==> src/rtl/audio_pkg.sv <==
// Shared constants and types for the mono PDM audio output path.
package audio_pkg;

    localparam int unsigned AUDIO_DATA_W = 16;
    localparam int unsigned PDM_CLK_DIV  = 100;

    typedef enum logic {
        IDLE,
        SHIFT
    } pdm_state_e;

    // Counter width for a terminal count of n-1, never narrower than one bit.
    function automatic int unsigned cnt_width(input int unsigned n);
        return (n > 1) ? $clog2(n) : 1;
    endfunction

endpackage

==> src/rtl/pdm_bit_tick.sv <==
// Clock-enable generator: one-cycle tick every CLK_DIV clocks, held at zero while cleared.
module pdm_bit_tick
    import audio_pkg::*;
#(
    parameter int unsigned CLK_DIV = PDM_CLK_DIV
) (
    input  logic clock_i,
    input  logic reset_n_i,
    input  logic clear_i,
    output logic tick_o
);

    localparam int unsigned CNT_W = cnt_width(CLK_DIV);
    localparam logic [CNT_W-1:0] LAST_CNT = CNT_W'(CLK_DIV - 1);

    logic [CNT_W-1:0] div_cnt_q, div_cnt_d;

    always_comb begin
        div_cnt_d = div_cnt_q;
        if (clear_i || div_cnt_q == LAST_CNT) begin
            div_cnt_d = '0;
        end else begin
            div_cnt_d = div_cnt_q + 1'b1;
        end
    end

    assign tick_o = !clear_i && (div_cnt_q == LAST_CNT);

    always_ff @(posedge clock_i or negedge reset_n_i) begin
        if (!reset_n_i) begin
            div_cnt_q <= '0;
        end else begin
            div_cnt_q <= div_cnt_d;
        end
    end

endmodule

==> src/rtl/pdm_serializer.sv <==
// Serializes parallel audio words MSB first onto the PDM pin, one bit per CLK_DIV clocks,
// reloading back-to-back and pulsing done_o as each frame completes.
module pdm_serializer
    import audio_pkg::*;
#(
    parameter int unsigned DATA_W  = AUDIO_DATA_W,
    parameter int unsigned CLK_DIV = PDM_CLK_DIV
) (
    input  logic              clock_i,
    input  logic              reset_n_i,
    input  logic              enable_i,
    input  logic [DATA_W-1:0] data_i,
    output logic              done_o,
    output logic              pdm_audio_o,
    output logic              pdm_sdaudio_o
);

    localparam int unsigned BIT_W = cnt_width(DATA_W);
    localparam logic [BIT_W-1:0] LAST_BIT = BIT_W'(DATA_W - 1);

    pdm_state_e        state_q, state_d;
    logic [DATA_W-1:0] shreg_q, shreg_d;
    logic [BIT_W-1:0]  bit_cnt_q, bit_cnt_d;
    logic              done_q, done_d;
    logic              tick;
    logic              tick_clear;

    // Dropping enable clears the divider on the same edge the FSM returns to IDLE.
    assign tick_clear = (state_q == IDLE) || !enable_i;

    pdm_bit_tick #(
        .CLK_DIV (CLK_DIV)
    ) u_bit_tick (
        .clock_i   (clock_i),
        .reset_n_i (reset_n_i),
        .clear_i   (tick_clear),
        .tick_o    (tick)
    );

    always_comb begin
        state_d   = state_q;
        shreg_d   = shreg_q;
        bit_cnt_d = bit_cnt_q;
        done_d    = 1'b0;
        unique case (state_q)
            IDLE: begin
                if (enable_i) begin
                    state_d   = SHIFT;
                    shreg_d   = data_i;
                    bit_cnt_d = '0;
                end
            end
            SHIFT: begin
                if (!enable_i) begin
                    state_d   = IDLE;
                    shreg_d   = '0;
                    bit_cnt_d = '0;
                end else if (tick) begin
                    if (bit_cnt_q == LAST_BIT) begin
                        shreg_d   = data_i;
                        bit_cnt_d = '0;
                        done_d    = 1'b1;
                    end else begin
                        shreg_d   = shreg_q << 1;
                        bit_cnt_d = bit_cnt_q + 1'b1;
                    end
                end
            end
        endcase
    end

    always_ff @(posedge clock_i or negedge reset_n_i) begin
        if (!reset_n_i) begin
            state_q   <= IDLE;
            shreg_q   <= '0;
            bit_cnt_q <= '0;
            done_q    <= 1'b0;
        end else begin
            state_q   <= state_d;
            shreg_q   <= shreg_d;
            bit_cnt_q <= bit_cnt_d;
            done_q    <= done_d;
        end
    end

    assign done_o        = done_q;
    assign pdm_audio_o   = (state_q == SHIFT) && shreg_q[DATA_W-1];
    assign pdm_sdaudio_o = (state_q == SHIFT);

endmodule

==> config.mk <==
export PLATFORM = ihp-sg13g2
export DESIGN_NAME = pdm_serializer
export DESIGN_NICKNAME = d
export VERILOG_FILES = /design/src/rtl/audio_pkg.sv /design/src/rtl/pdm_bit_tick.sv /design/src/rtl/pdm_serializer.sv
export SDC_FILE = /design/constraint.sdc
export NUM_CORES = 1
export LEC_CHECK = 0
export BUFFER_PORTS_ARGS = -buffer_cell sg13g2_buf_2
export CELL_PAD_IN_SITES_DETAIL_PLACEMENT = 0
export CELL_PAD_IN_SITES_GLOBAL_PLACEMENT = 1
export CORE_ASPECT_RATIO = 1.2
export CORE_MARGIN = 17
export CORE_UTILIZATION = 25
export DETAILED_ROUTE_END_ITERATION = 7
export PLACE_DENSITY = 0.57
export RECOVER_POWER = 25
export REMOVE_ABC_BUFFERS = 1
export SYNTH_ARGS = -nofsm -noshare
export SYNTH_HDL_FRONTEND = slang
export SYNTH_HIERARCHICAL = 1
export SYNTH_SLANG_ARGS = --single-unit
==> constraint.sdc <==
create_clock -name clock_i -period 2.7 [get_ports clock_i]
set_clock_uncertainty 0.2 [all_clocks]
set_input_delay 0.135 -clock clock_i [delete_from_list [all_inputs] [get_ports clock_i]]
set_output_delay 0.135 -clock clock_i [all_outputs]
set_load 0.05 [all_outputs]
# [Word level (Yosys, flattened, before mapping)]
# Index checks and enable logic that the tools add are counted.
[word_totals] ram_bits=0 out_inout_bits=3 wordCells=35 latchBits=0 inputBits=19 romBits=0 reg_bits=29 memories=0
[classes] n_div=0 n_eq_ne=4 n_lt_le_gt_ge=0 mul=0 addsub=2 n_mux=16 reduce_logical=7 n_shift=0 bitwise_logic=1
[ops] operator="2-to-1 mux 16 bit" n=4
[ops] operator="one-hot mux 16 bit (2 select lines)" n=1
[ops] operator="2-to-1 mux 4 bit" n=4
[ops] operator="one-hot mux 4 bit (2 select lines)" n=1
[ops] operator="adder 7 x 1 -> 7 bit (second input constant)" n=1
[ops] operator="== test 7 bit (second input constant)" n=1
[ops] operator="2-to-1 mux 7 bit" n=1
[ops] operator="2-to-1 mux 1 bit" n=5
[ops] operator="adder 4 x 1 -> 4 bit (second input constant)" n=1
[ops] operator="== test 4 bit (second input constant)" n=1
[ops] operator="inequality test 3 x 2 -> 1 bit (second input constant)" n=1
[ops] operator="logical AND 1 bit" n=2
[ops] operator="logical NOT 1 bit" n=2
[ops] operator="logical OR 1 bit" n=2
[ops] operator="inequality test 2 bit (second input constant)" n=1
[ops] operator="AND reduction 2 bit" n=1
[ops] operator="NOT 1 bit" n=1

# [Logic depth before layout (Yosys ltp)]
# Gate-level depths: netlist (run 1).
[logic_depth] word_depth=7 ltp_mapped=8

# [Hierarchy]
# Netlist (run 1), hierarchy kept.
[by_module_without_submodules] mod="pdm_serializer" seq_area_each_um2=1077.8 instances=1 area_per_inst_um2=2214.2 cells_per_inst=142
[by_module_without_submodules] mod="pdm_bit_tick" seq_area_each_um2=342.9 instances=1 area_per_inst_um2=620.5 cells_per_inst=34

# [Worst setup path before layout (run 1)]
# OpenSTA, ideal clock, no wires.
[synth_timing] path_type="reg2reg" start="register state_q, in the netlist pdm_sdaudio_o" end="register shreg_q[10]" setup_slack_ns=1.085 n_path_buf=3 t_arrival_ns=1.289 period_less_slack_ns=1.615 required_time_ns=2.373 setup_ns=0.127 path_stages_with_launch=9 path_cell_list="dfrbpq_1 -> buf_4 -> nand2_2 -> nor3_1 -> buf_2 -> o21ai_1 -> buf_8 -> a22oi_1 -> a22oi_1"
[synth_between] elab_chain_cells=6 word_cells_on_any_way=8
[synth_rtl] item="from (decl)" line_no="pdm_serializer.sv:21" source="pdm_state_e state_q, state_d;"
[synth_rtl] item="from (signal assigned)" line_no="pdm_serializer.sv:79" source="state_q <= state_d;"
[synth_rtl] item="NOT 1 bit"
[synth_rtl] item="logical OR 1 bit" line_no="pdm_serializer.sv:29" source="assign tick_clear = (state_q == IDLE) || !enable_i;"
[synth_rtl] item="net tick_clear" line_no="pdm_serializer.sv:26" source="logic tick_clear;"
[synth_rtl] item="logical NOT 1 bit" line_no="pdm_bit_tick.sv:27" source="assign tick_o = !clear_i && (div_cnt_q == LAST_CNT);"
[synth_rtl] item="logical AND 1 bit" line_no="pdm_bit_tick.sv:27"
[synth_rtl] item="net tick" line_no="pdm_serializer.sv:25" source="logic tick;"
[synth_rtl] item="inequality test 3 x 2 -> 1 bit (no line)"
[synth_rtl] item="AND reduction 2 bit (no line)"
[synth_rtl] item="to (signal assigned)" line_no="pdm_serializer.sv:80" source="shreg_q <= shreg_d;"
[synth_rtl] item="to (decl)" line_no="pdm_serializer.sv:22" source="logic [DATA_W-1:0] shreg_q, shreg_d;"
# The timed path passes the listed nets, and every way through them passes these cells.
# A chain may end at the register's enable or synchronous reset.

# [Worst setup path after layout (run 1)]
[layout_timing] start="input port enable_i" end="register shreg_q[9]"
[layout_between] elab_chain_cells=6 word_cells_on_any_way=9
[layout_rtl] item="from (decl)" line_no="pdm_serializer.sv:11" source="input logic enable_i,"
[layout_rtl] item="logical NOT 1 bit"
[layout_rtl] item="logical OR 1 bit" line_no="pdm_serializer.sv:29"
[layout_rtl] item="net tick_clear" line_no="pdm_serializer.sv:26"
[layout_rtl] item="logical NOT 1 bit" line_no="pdm_bit_tick.sv:27"
[layout_rtl] item="logical AND 1 bit" line_no="pdm_bit_tick.sv:27"
[layout_rtl] item="net tick" line_no="pdm_serializer.sv:25"
[layout_rtl] item="inequality test 3 x 2 -> 1 bit (no line)"
[layout_rtl] item="AND reduction 2 bit (no line)"
# The timed path passes the listed nets, and every way through them passes these cells.

==> flow_summary.yaml, run 1 <==
cts:
  clock_latency_ns: 0.22
  clkSinkCount: 29
  cts_root_buffer: "buf_4"
  cts_tree: "done"
  cts.clk_slew.worst_paths_ns: 0.04
  cts_inserted_buffers: 9
  clockBufferDepth: 2
  h-tree-depth: 3
  cts_resized: 0
die:
  dieArea_mm2: 0.0198
  taps: 0
  start_util_pct: 25.9
  core-area_mm2: 0.0109
  die_w_um: 131
  std_cell_rows: 30
  die_h_um: 151
  pin_count: 22
global_route:
  antenna_found_initial: 0
  overflow: 0
  grt_pass1_vias: 1481
  grt_max_degree: 9
  grtUsageTotal_pct: 4.15
  grt_pass1_wl_mm: 8.91
logic_synthesis:
  syn-instance-count: 176
  synth_top_cell_by_area: "dfrbpq_1"
  synth_area_mm2: 0.00284
  yosys-top-cells-area: "dfrbpq_1, a22oi_1, nand2b_1, nand2_1, o21ai_1"
  ys_ff_latch: 29
  ys_warn_count: 4
  synth_top_area_share_pct: 50.1
  syn_avg_cell_area_um2: 16.1
  synth-seq-area-share_pct: 50.1
  synthDistinctLibCells: 27
final_layout:
  final_cell_mix: "a22oi_1, dfrbpq_1, nand2_1"
  layout-drive-gt1-share_pct: 13.2
  layout_commonest_cell: "a22oi_1"
  area_growth_pct: 21.5
  nNetsFinal: 253
  n_antenna_cell: 0
detailed_routing:
  wl_metal2_mm: 3.01
  initialDrtViolationCount: 73
  wl_per_cell_um: 22.9
  vias_per_cell: 5.74
  wl_metal4_um: 33
  postRouteAntennaNets: 0
  num_vias: 1349
  metal3_length_mm: 2.34
  firstDrtPassIters: 4
  drt_wl_total_mm: 5.38
  post-route-drc-count: 0
timing:
  fin_crit_ns: 1.91
  worstMarginPinSlew_ns: 0.266
  hold_violations: 0
  fin_crit_sh_pct: 70.8
  rsz0062_at_grt: "no"
  setup_viol: 0
  fin_tns_setup_ns: 0
  drv_fanout: 0
  slew-limit-headroom_pct: 89.4
  fmaxAchievable_mhz: 523
  hold_slack_ns: 0.0896
  slew_violations: 0
power_and_ir_drop:
  power_uw: 947
  power_density_mw_per_mm2: 275
  peakVddDrop_uv: 4180
  p_leak_uw: 0.482
worst_setup_path:
  endpoint_kind: "flop"
  crit_path_max_fanout: 8
  critPathRequiredTime_ns: 2.60
  critPathKind: "in2reg"
  worstSetupStartpointType: "input port"
  arrival_ns: 1.81
placed_design:
  place_congestion: 0.485
  port_buffers: 21
  dp_hpwl_mm: 3.96
run:
  max_cap_violations: 0
outcome:
  run_status: "finished clean"
worst_hold_path:
  min_path_type: "reg2reg"
-- sequential cells by signal (all words and copies together), names as in the netlist --
name	cells
done_o	1
u_bit_tick/div_cnt_q	7
shreg_q	16
bit_cnt_q	4
pdm_sdaudio_o	1
-- synth_stat cells --
| cell | number |
|---|---|
| buf_4 | 2 |
| and3_1 | 1 |
| and2_1 | 3 |
| nand3b_1 | 2 |
| nor2b_2 | 2 |
| buf_2 | 4 |
| nor2_1 | 9 |
| xnor2_1 | 2 |
| nand3_1 | 2 |
| nor2_2 | 1 |
| o21ai_1 | 11 |
| nor2b_1 | 3 |
| inv_8 | 1 |
| buf_8 | 3 |
| a221oi_1 | 1 |
| nand2b_1 | 18 |
| mux2_1 | 1 |
| nand4_1 | 4 |
| inv_1 | 15 |
| a21oi_1 | 5 |
| nand2_1 | 20 |
| or2_1 | 1 |
| dfrbpq_1 | 29 |
| a22oi_1 | 30 |
| xor2_1 | 3 |
| nand2_2 | 1 |
| nor3_1 | 2 |
-- layout make-up --
cell class / instances / area (um^2)
Timing Repair Buffer: 56 / 602
Clock inverter: 3 / 16.3
Inverter: 16 / 99.8
Sequential cell: 29 / 1420
Multi-Input combinational cell: 122 / 1180
Clock buffer: 9 / 131
Fill cell: 750 / 7500
-- worst paths after layout --
check | depth (start not counted) | end | slack, ns | start
setup / recovery | 9 | shreg_q[9]$_DFFE_PN0P_ | 0.79 | enable_i
hold reg to reg | 2 | shreg_q[14]$_DFFE_PN0P_ | 0.09 | shreg_q[13]$_DFFE_PN0P_
hold / removal | 2 | shreg_q[14]$_DFFE_PN0P_ | 0.09 | shreg_q[13]$_DFFE_PN0P_
min in group asynchronous | 2 | shreg_q[9]$_DFFE_PN0P_ | 0.31 | reset_n_i
max in group asynchronous | 4 | bit_cnt_q[2]$_DFFE_PN0P_ | 1.51 | reset_n_i
setup reg to reg | 7 | shreg_q[9]$_DFFE_PN0P_ | 1.00 | u_bit_tick/div_cnt_q[0]$_DFF_PN0_
-- routing by layer --
layer,GRT usage [%],part of all wire (%),vias up
Metal5,0,0,-
Metal4,0,0.61,0
Metal3,6.57,44,4
Metal2,10.6,56,595
Metal1,-,-,750
-- repair_timing --
action,in CTS,in global routing
hold buffers,17,1
setup buffers,0,0
hold endpoints to repair,19,1
-- power by group --
group / switching [uW] / internal (uW)
registers: 10.7 / 609
logic: 45.6 / 45.1
clock network: 111 / 125
-- per-stage QoR --
step	setup slack (ns)	area [um^2]	util [%]	std cells
2_1_floorplan	0.775	2700	-	167
3_3_place_gp	1.02	3010	27.5	205
3_5_place_dp	0.982	3010	27.5	205
4_1_cts	0.965	3440	31.4	234
5_1_grt	0.650	3450	31.5	235
6_report	0.789	3450	31.5	235
-- kinds of logic after synthesis --
kind of cell | count (synthesis) | synth area share, %
AOI/OAI and AO/OA | 47 | 17.1
xor gates and xnor gates | 5 | 2.56
buffers and inverters | 25 | 8.32
DFF | 29 | 50.1
muxes | 1 | 0.640
and+or+nand+nor | 69 | 21.2
-- critical path, cell delays in order --
cell and delay [ns]:
dlygate4sd3_1 0.34, buf_1 0.16, nand2_1 0.26, nor3_1 0.22, o21ai_1 0.17, buf_1 0.18
buf_1 0.15, a22oi_1 0.12, a22oi_1 0.08
No activity file was read; power rests on OpenSTA's default activity.
==> run 2, diff against run 1 <==
--- a/config.mk
+++ b/config.mk
@@ -12,7 +12,7 @@
 export CORE_MARGIN = 17
 export CORE_UTILIZATION = 25
 export DETAILED_ROUTE_END_ITERATION = 7
-export PLACE_DENSITY = 0.57
+export PLACE_DENSITY = 0.59
 export RECOVER_POWER = 25
 export REMOVE_ABC_BUFFERS = 1
 export SYNTH_ARGS = -nofsm -noshare
==> constraint.sdc (replaced) <==
create_clock -name clock_i -period 1.65 [get_ports clock_i]
set_clock_uncertainty 0.2 [all_clocks]
set_input_delay 0.0825 -clock clock_i [delete_from_list [all_inputs] [get_ports clock_i]]
set_output_delay 0.0825 -clock clock_i [all_outputs]
set_load 0.05 [all_outputs]
==> run 2 against run 1 <==
Utilization grew 0.61 points. Non-clock buffer count up 5. Die area unchanged. Largest cell class unchanged. Highest routed layer unchanged. Combinational power increased by 69%. Design area is 1.9% higher. Sequential share of layout area down 0.79 points. Global-route usage about the same. Critical endpoint is now bit_cnt_q[1]$_DFFE_PN0P_. Register-to-register slack worse by 0.83 ns.
==> flow_summary.yaml, run 2 (synthesis gave the netlist of run 1 again) <==
outcome:
  run_status: "finished clean"
placed_design:
  dp_hpwl_mm: 3.95
  place_congestion: 0.471
  dp_cells: 210
  place_ws_ns: 0.183
  port_buffers: 21
final_layout:
  nNetsFinal: 258
  final_cell_mix: "a22oi_1, dfrbpq_1, buf_1"
  n_antenna_cell: 0
  top_register: "shreg_q"
  nFillCells: 740
  stdcell_count: 240
  largestRegisters: "shreg_q: 16 flops, u_bit_tick/div_cnt_q: 7 flops, bit_cnt_q: 4 flops"
  largest_register_ffs: 16
  layout-drive-gt1-share_pct: 15.0
  area_growth_pct: 23.9
  layout_commonest_cell: "a22oi_1"
global_route:
  use_metal2_pct: 10.2
  grt_max_degree: 9
  antenna_found_initial: 0
  metal3_usage_pct: 6.81
  grt_pass1_vias: 1449
  grt_busiest_layer: "Metal2"
  overflow: 0
  use_metal4_pct: 0
  grtUsageTotal_pct: 4.13
  grt_pass1_wl_mm: 8.76
worst_setup_path:
  critPathRequiredTime_ns: 1.54
  slowest_delay_ns: 0.35
  crit_path_max_fanout: 8
  critPathSlowestCell: "dlygate4sd3_1"
  endpoint_kind: "flop"
  path_cells: "dlygate4sd3_1 -> buf_2 -> nand2_2 -> nor3_1 -> buf_1 -> nand3_1 -> o21ai_1"
  critPathKind: "in2reg"
  arrival_ns: 1.40
  worstSetupStartpointType: "input port"
timing:
  slew-limit-headroom_pct: 90.1
  hold_slack_ns: 0.0899
  fin_crit_sh_pct: 91.8
  fin_crit_ns: 1.51
  worstMarginPinSlew_ns: 0.249
  setup_viol: 0
  drv_fanout: 0
  slew_violations: 0
  fmaxAchievable_mhz: 660
  fin_ws_ns: 0.136
  hold_violations: 0
  rsz0062_at_grt: "no"
die:
  die_h_um: 151
  core-area_mm2: 0.0109
  std_cell_rows: 30
  dieArea_mm2: 0.0198
  start_util_pct: 25.9
  pin_count: 22
  die_w_um: 131
  taps: 0
run:
  max_cap_violations: 0
cts:
  cts_root_buffer: "buf_4"
  holdBufCountCts: 18
  cts_resized: 0
  cts_setup_buffers: 0
  cts_inserted_buffers: 9
  cts_tree: "done"
  clock_latency_ns: 0.22
  h-tree-depth: 3
  clockBufferDepth: 2
  clkSinkCount: 29
  cts.clk_slew.worst_paths_ns: 0.04
detailed_routing:
  postRouteAntennaNets: 0
  drt_wl_total_mm: 5.32
  wl_per_cell_um: 22.2
  num_vias: 1361
  post-route-drc-count: 0
  initialDrtViolationCount: 57
  vias_per_cell: 5.67
  wl_metal2_mm: 2.80
  metal3_length_mm: 2.48
  firstDrtPassIters: 4
  wl_metal4_um: 39
power_and_ir_drop:
  p_leak_uw: 0.480
  power_density_mw_per_mm2: 440
  peakVddDrop_uv: 2360
  power_uw: 1550
worst_hold_path:
  min_path_type: "reg2reg"
==> run 2: cell types whose count changed in the layout (fill, tap and decap cells not counted), sizes merged <==
cell | before | now
buf | 47 | 52
==> run 2: final timing paths <==
check / slack, ns / endpoint / start / cells after the start
max: 0.14 / bit_cnt_q[1]$_DFFE_PN0P_ / enable_i / 7
min: 0.09 / shreg_q[2]$_DFFE_PN0P_ / shreg_q[2]$_DFFE_PN0P_ / 2
max reg2reg: 0.17 / bit_cnt_q[1]$_DFFE_PN0P_ / u_bit_tick/div_cnt_q[2]$_DFF_PN0_ / 6
min reg2reg: 0.09 / shreg_q[2]$_DFFE_PN0P_ / shreg_q[2]$_DFFE_PN0P_ / 2
max in group asynchronous: 0.58 / u_bit_tick/div_cnt_q[0]$_DFF_PN0_ / reset_n_i / 3
min in group asynchronous: 0.36 / u_bit_tick/div_cnt_q[2]$_DFF_PN0_ / reset_n_i / 2
==> run 2: final cells by class <==
type                       instances  area (um^2)  share of cell area [%]
clock inverter                     3         16.3                   0.465
multi-input combinational        122         1180                    33.6
inverter                          16         99.8                    2.84
clock buffer                       9          131                    3.72
timing repair buffer              61          666                    19.0
sequential                        29         1420                    40.4
==> run 2: power by group <==
group	switching [uW]	internal (uW)
Clock	176	204
Combinational	76.1	76.7
Sequential	17.0	997
==> run 2: per-stage QoR <==
step / TNS, ns / util [%] / instance area, um^2
after floorplan: -3.99 / - / 2700
after global placement: 0 / 28.1 / 3080
after detailed placement: 0 / 28.1 / 3080
after CTS: 0 / 32.1 / 3520
after global routing: 0 / 32.1 / 3510
final: 0 / 32.1 / 3510
==> run 2: routing by layer <==
metal	vias to the layer above	share of wire, %
Metal3	6	47
Metal4	0	0.73
Metal1	754	-
Metal2	601	53
Metal5	-	0
==> run 2: critical path, delay by kind of cell <==
family | cells | cell delay, ns
buffers and inverters | 3 | 0.67
AO/OA/AOI/OAI | 1 | 0.13
AND/OR/NAND/NOR | 3 | 0.54
==> run 3, diff against run 2 <==
--- a/config.mk
+++ b/config.mk
@@ -6,13 +6,13 @@
 export NUM_CORES = 1
 export LEC_CHECK = 0
 export BUFFER_PORTS_ARGS = -buffer_cell sg13g2_buf_2
-export CELL_PAD_IN_SITES_DETAIL_PLACEMENT = 0
-export CELL_PAD_IN_SITES_GLOBAL_PLACEMENT = 1
+export CELL_PAD_IN_SITES_DETAIL_PLACEMENT = 1
+export CELL_PAD_IN_SITES_GLOBAL_PLACEMENT = 2
 export CORE_ASPECT_RATIO = 1.2
 export CORE_MARGIN = 17
 export CORE_UTILIZATION = 25
 export DETAILED_ROUTE_END_ITERATION = 7
-export PLACE_DENSITY = 0.59
+export PLACE_DENSITY = 0.67
 export RECOVER_POWER = 25
 export REMOVE_ABC_BUFFERS = 1
 export SYNTH_ARGS = -nofsm -noshare
==> run 3 against run 2 <==
Wire length grew 4.6%. Non-clock buffer count up 1. Largest power group unchanged. Worst hold slack better by 0.0029 ns. Sequential power hardly changed. Combinational power barely moved. Largest cell class unchanged. Sequential share of layout area is 0.084 points higher. Clock power about the same. Critical path depth unchanged.
==> flow_summary.yaml, run 3 (synthesis gave the netlist of run 1 again) <==
worst_setup_path:
  worstSetupStartpointType: "input port"
  path_cells: "dlygate4sd3_1 -> buf_2 -> nand2_2 -> nor3_1 -> buf_1 -> nand3_1 -> o21ai_1"
  path_delay_family: "buffers and inverters"
  reg2reg_depth: 6
  cp-endpoint: "bit_cnt_q[2]$_DFFE_PN0P_"
  arrival_ns: 1.38
  critPathRequiredTime_ns: 1.54
  crit_path_start: "enable_i"
  r2r_end: "bit_cnt_q[2]$_DFFE_PN0P_"
  reg2reg_slack_ns: 0.19
  crit_path_max_fanout: 7
  critPathKind: "in2reg"
  critPathSlowestCell: "dlygate4sd3_1"
  cp.depth: 7
  reg2reg_from: "u_bit_tick/div_cnt_q[3]$_DFF_PN0_"
  critPathBufInv: 3
  endpoint_kind: "flop"
  slowest_delay_ns: 0.35
worst_hold_path:
  hold_start: "shreg_q[8]$_DFFE_PN0P_"
  whs_path_depth: 2
  min_path_type: "reg2reg"
global_route:
  grt_pass1_wl_mm: 9.36
  grt_max_degree: 9
  grtUsageTotal_pct: 4.32
  antenna_found_initial: 0
  grt_pass1_vias: 1565
  overflow: 0
cts:
  clkSinkCount: 29
  cts_inserted_buffers: 9
  h-tree-depth: 3
  clock_latency_ns: 0.22
  cts_root_buffer: "buf_4"
  cts_resized: 0
  clockBufferDepth: 2
  cts.clk_slew.worst_paths_ns: 0.04
  cts_tree: "done"
placed_design:
  dp_hpwl_mm: 4.14
  port_buffers: 21
  place_congestion: 0.471
  postPlaceCellArea_mm2: 0.00307
timing:
  fin_crit_sh_pct: 90.3
  worstMarginPinSlew_ns: 0.336
  slew-limit-headroom_pct: 86.6
  fin_crit_ns: 1.49
  drv_fanout: 0
  slew_violations: 0
  fmaxAchievable_mhz: 671
  rsz0062_at_grt: "no"
  hold_slack_ns: 0.0927
  setup_viol: 0
  hold_violations: 0
detailed_routing:
  post-route-drc-count: 0
  vias_per_cell: 5.80
  num_vias: 1397
  wl_per_cell_um: 23.1
  postRouteAntennaNets: 0
  firstDrtPassIters: 4
  drt_wl_total_mm: 5.56
  initialDrtViolationCount: 71
die:
  die_h_um: 151
  taps: 0
  core-area_mm2: 0.0109
  start_util_pct: 25.9
  std_cell_rows: 30
  pin_count: 22
  die_w_um: 131
  dieArea_mm2: 0.0198
run:
  max_cap_violations: 0
final_layout:
  layout_commonest_cell: "a22oi_1"
  largestRegisters: "shreg_q: 16 flops, u_bit_tick/div_cnt_q: 7 flops, bit_cnt_q: 4 flops"
  nFillCells: 817
  final_area_mm2: 0.00351
  top_register: "shreg_q"
  n_antenna_cell: 0
  layout-drive-gt1-share_pct: 14.9
  final_cell_mix: "a22oi_1, dfrbpq_1, buf_1"
  largest_register_ffs: 16
  nNetsFinal: 259
  area_growth_pct: 23.6
power_and_ir_drop:
  p_int_uw: 1280
  p_leak_uw: 0.458
  power_density_mw_per_mm2: 441
  netSwitchingFraction_pct: 17.4
  p_clk_share_pct: 24.6
  power.switching_uw: 269
  p_comb_share_pct: 9.8
  peakVddDrop_uv: 2740
  p_seq_share_pct: 65.6
outcome:
  run_status: "finished clean"
==> run 3: cell types whose count changed in the layout (fill, tap and decap cells not counted), sizes merged <==
cell / previous run / this run
buf: 52 / 53
==> run 3: metal layers <==
layer / global-route usage (%) / routed length (um) / vias up
Metal1: - / - / 762
Metal2: 11.5 / 3210 / 631
Metal3: 6.50 / 2340 / 4
Metal4: 0 / 8 / 0
Metal5: 0 / 0 / -
==> run 3: metrics by stage <==
stage               utilization [%]  setup WS (ns)  TNS [ns]  power, uW  cells
global placement               28.0          0.187         0       1150    211
global route                   32.0        0.00118         0       1610    241
detailed placement             28.0          0.182         0       1150    211
finish                         32.0          0.159         0       1550    241
floorplan                         -         -0.275     -3.99       1090    167
CTS                            32.1          0.140         0       1560    241
==> run 3: cell type report <==
cell class | instances | area, um^2 | share of cell area (%)
multi-input combinational | 122 | 1180 | 33.6
clock buffer | 9 | 131 | 3.73
clock inverter | 3 | 16.3 | 0.466
sequential | 29 | 1420 | 40.5
inverter | 16 | 99.8 | 2.85
timing repair buffer | 62 | 659 | 18.8
==> run 3: worst min-delay path: cells and delay by family (launching register included) <==
| kind | cells | cell delay [ns] |
|---|---|---|
| DFF | 1 | 0.18 |
| AOI/OAI and AO/OA | 1 | 0.05 |
| and+or+nand+nor | 1 | 0.03 |
==> run 3: how the worst min path moves through the flow <==
| stage | endpoint | slack [ns] |
|---|---|---|
| after global routing | shreg_q[9]$_DFFE_PN0P_ | 0.11 |
| final | shreg_q[9]$_DFFE_PN0P_ | 0.09 |
| after global placement | shreg_q[2]$_DFFE_PN0P_ | 0.08 |
| after detailed placement | shreg_q[9]$_DFFE_PN0P_ | 0.08 |
| after floorplan | pdm_sdaudio_o$_DFF_PN0_ | -0.09 |
| after CTS | shreg_q[9]$_DFFE_PN0P_ | 0.09 |
==> run 3: what timing repair did <==
item                       CTS  global route
setup endpoints to repair    0             0
hold buffers                18             0
hold endpoints to repair    24             0
setup buffers                0             0
==> run 3: power groups by stage <==
stage	Sequential (uW)	Clock, uW	Combinational (uW)
floorplan	1020	0	66.7
global placement	1020	0	125
detailed placement	1020	0	128
CTS	1020	393	154
global route	1020	423	171
finish	1020	381	151
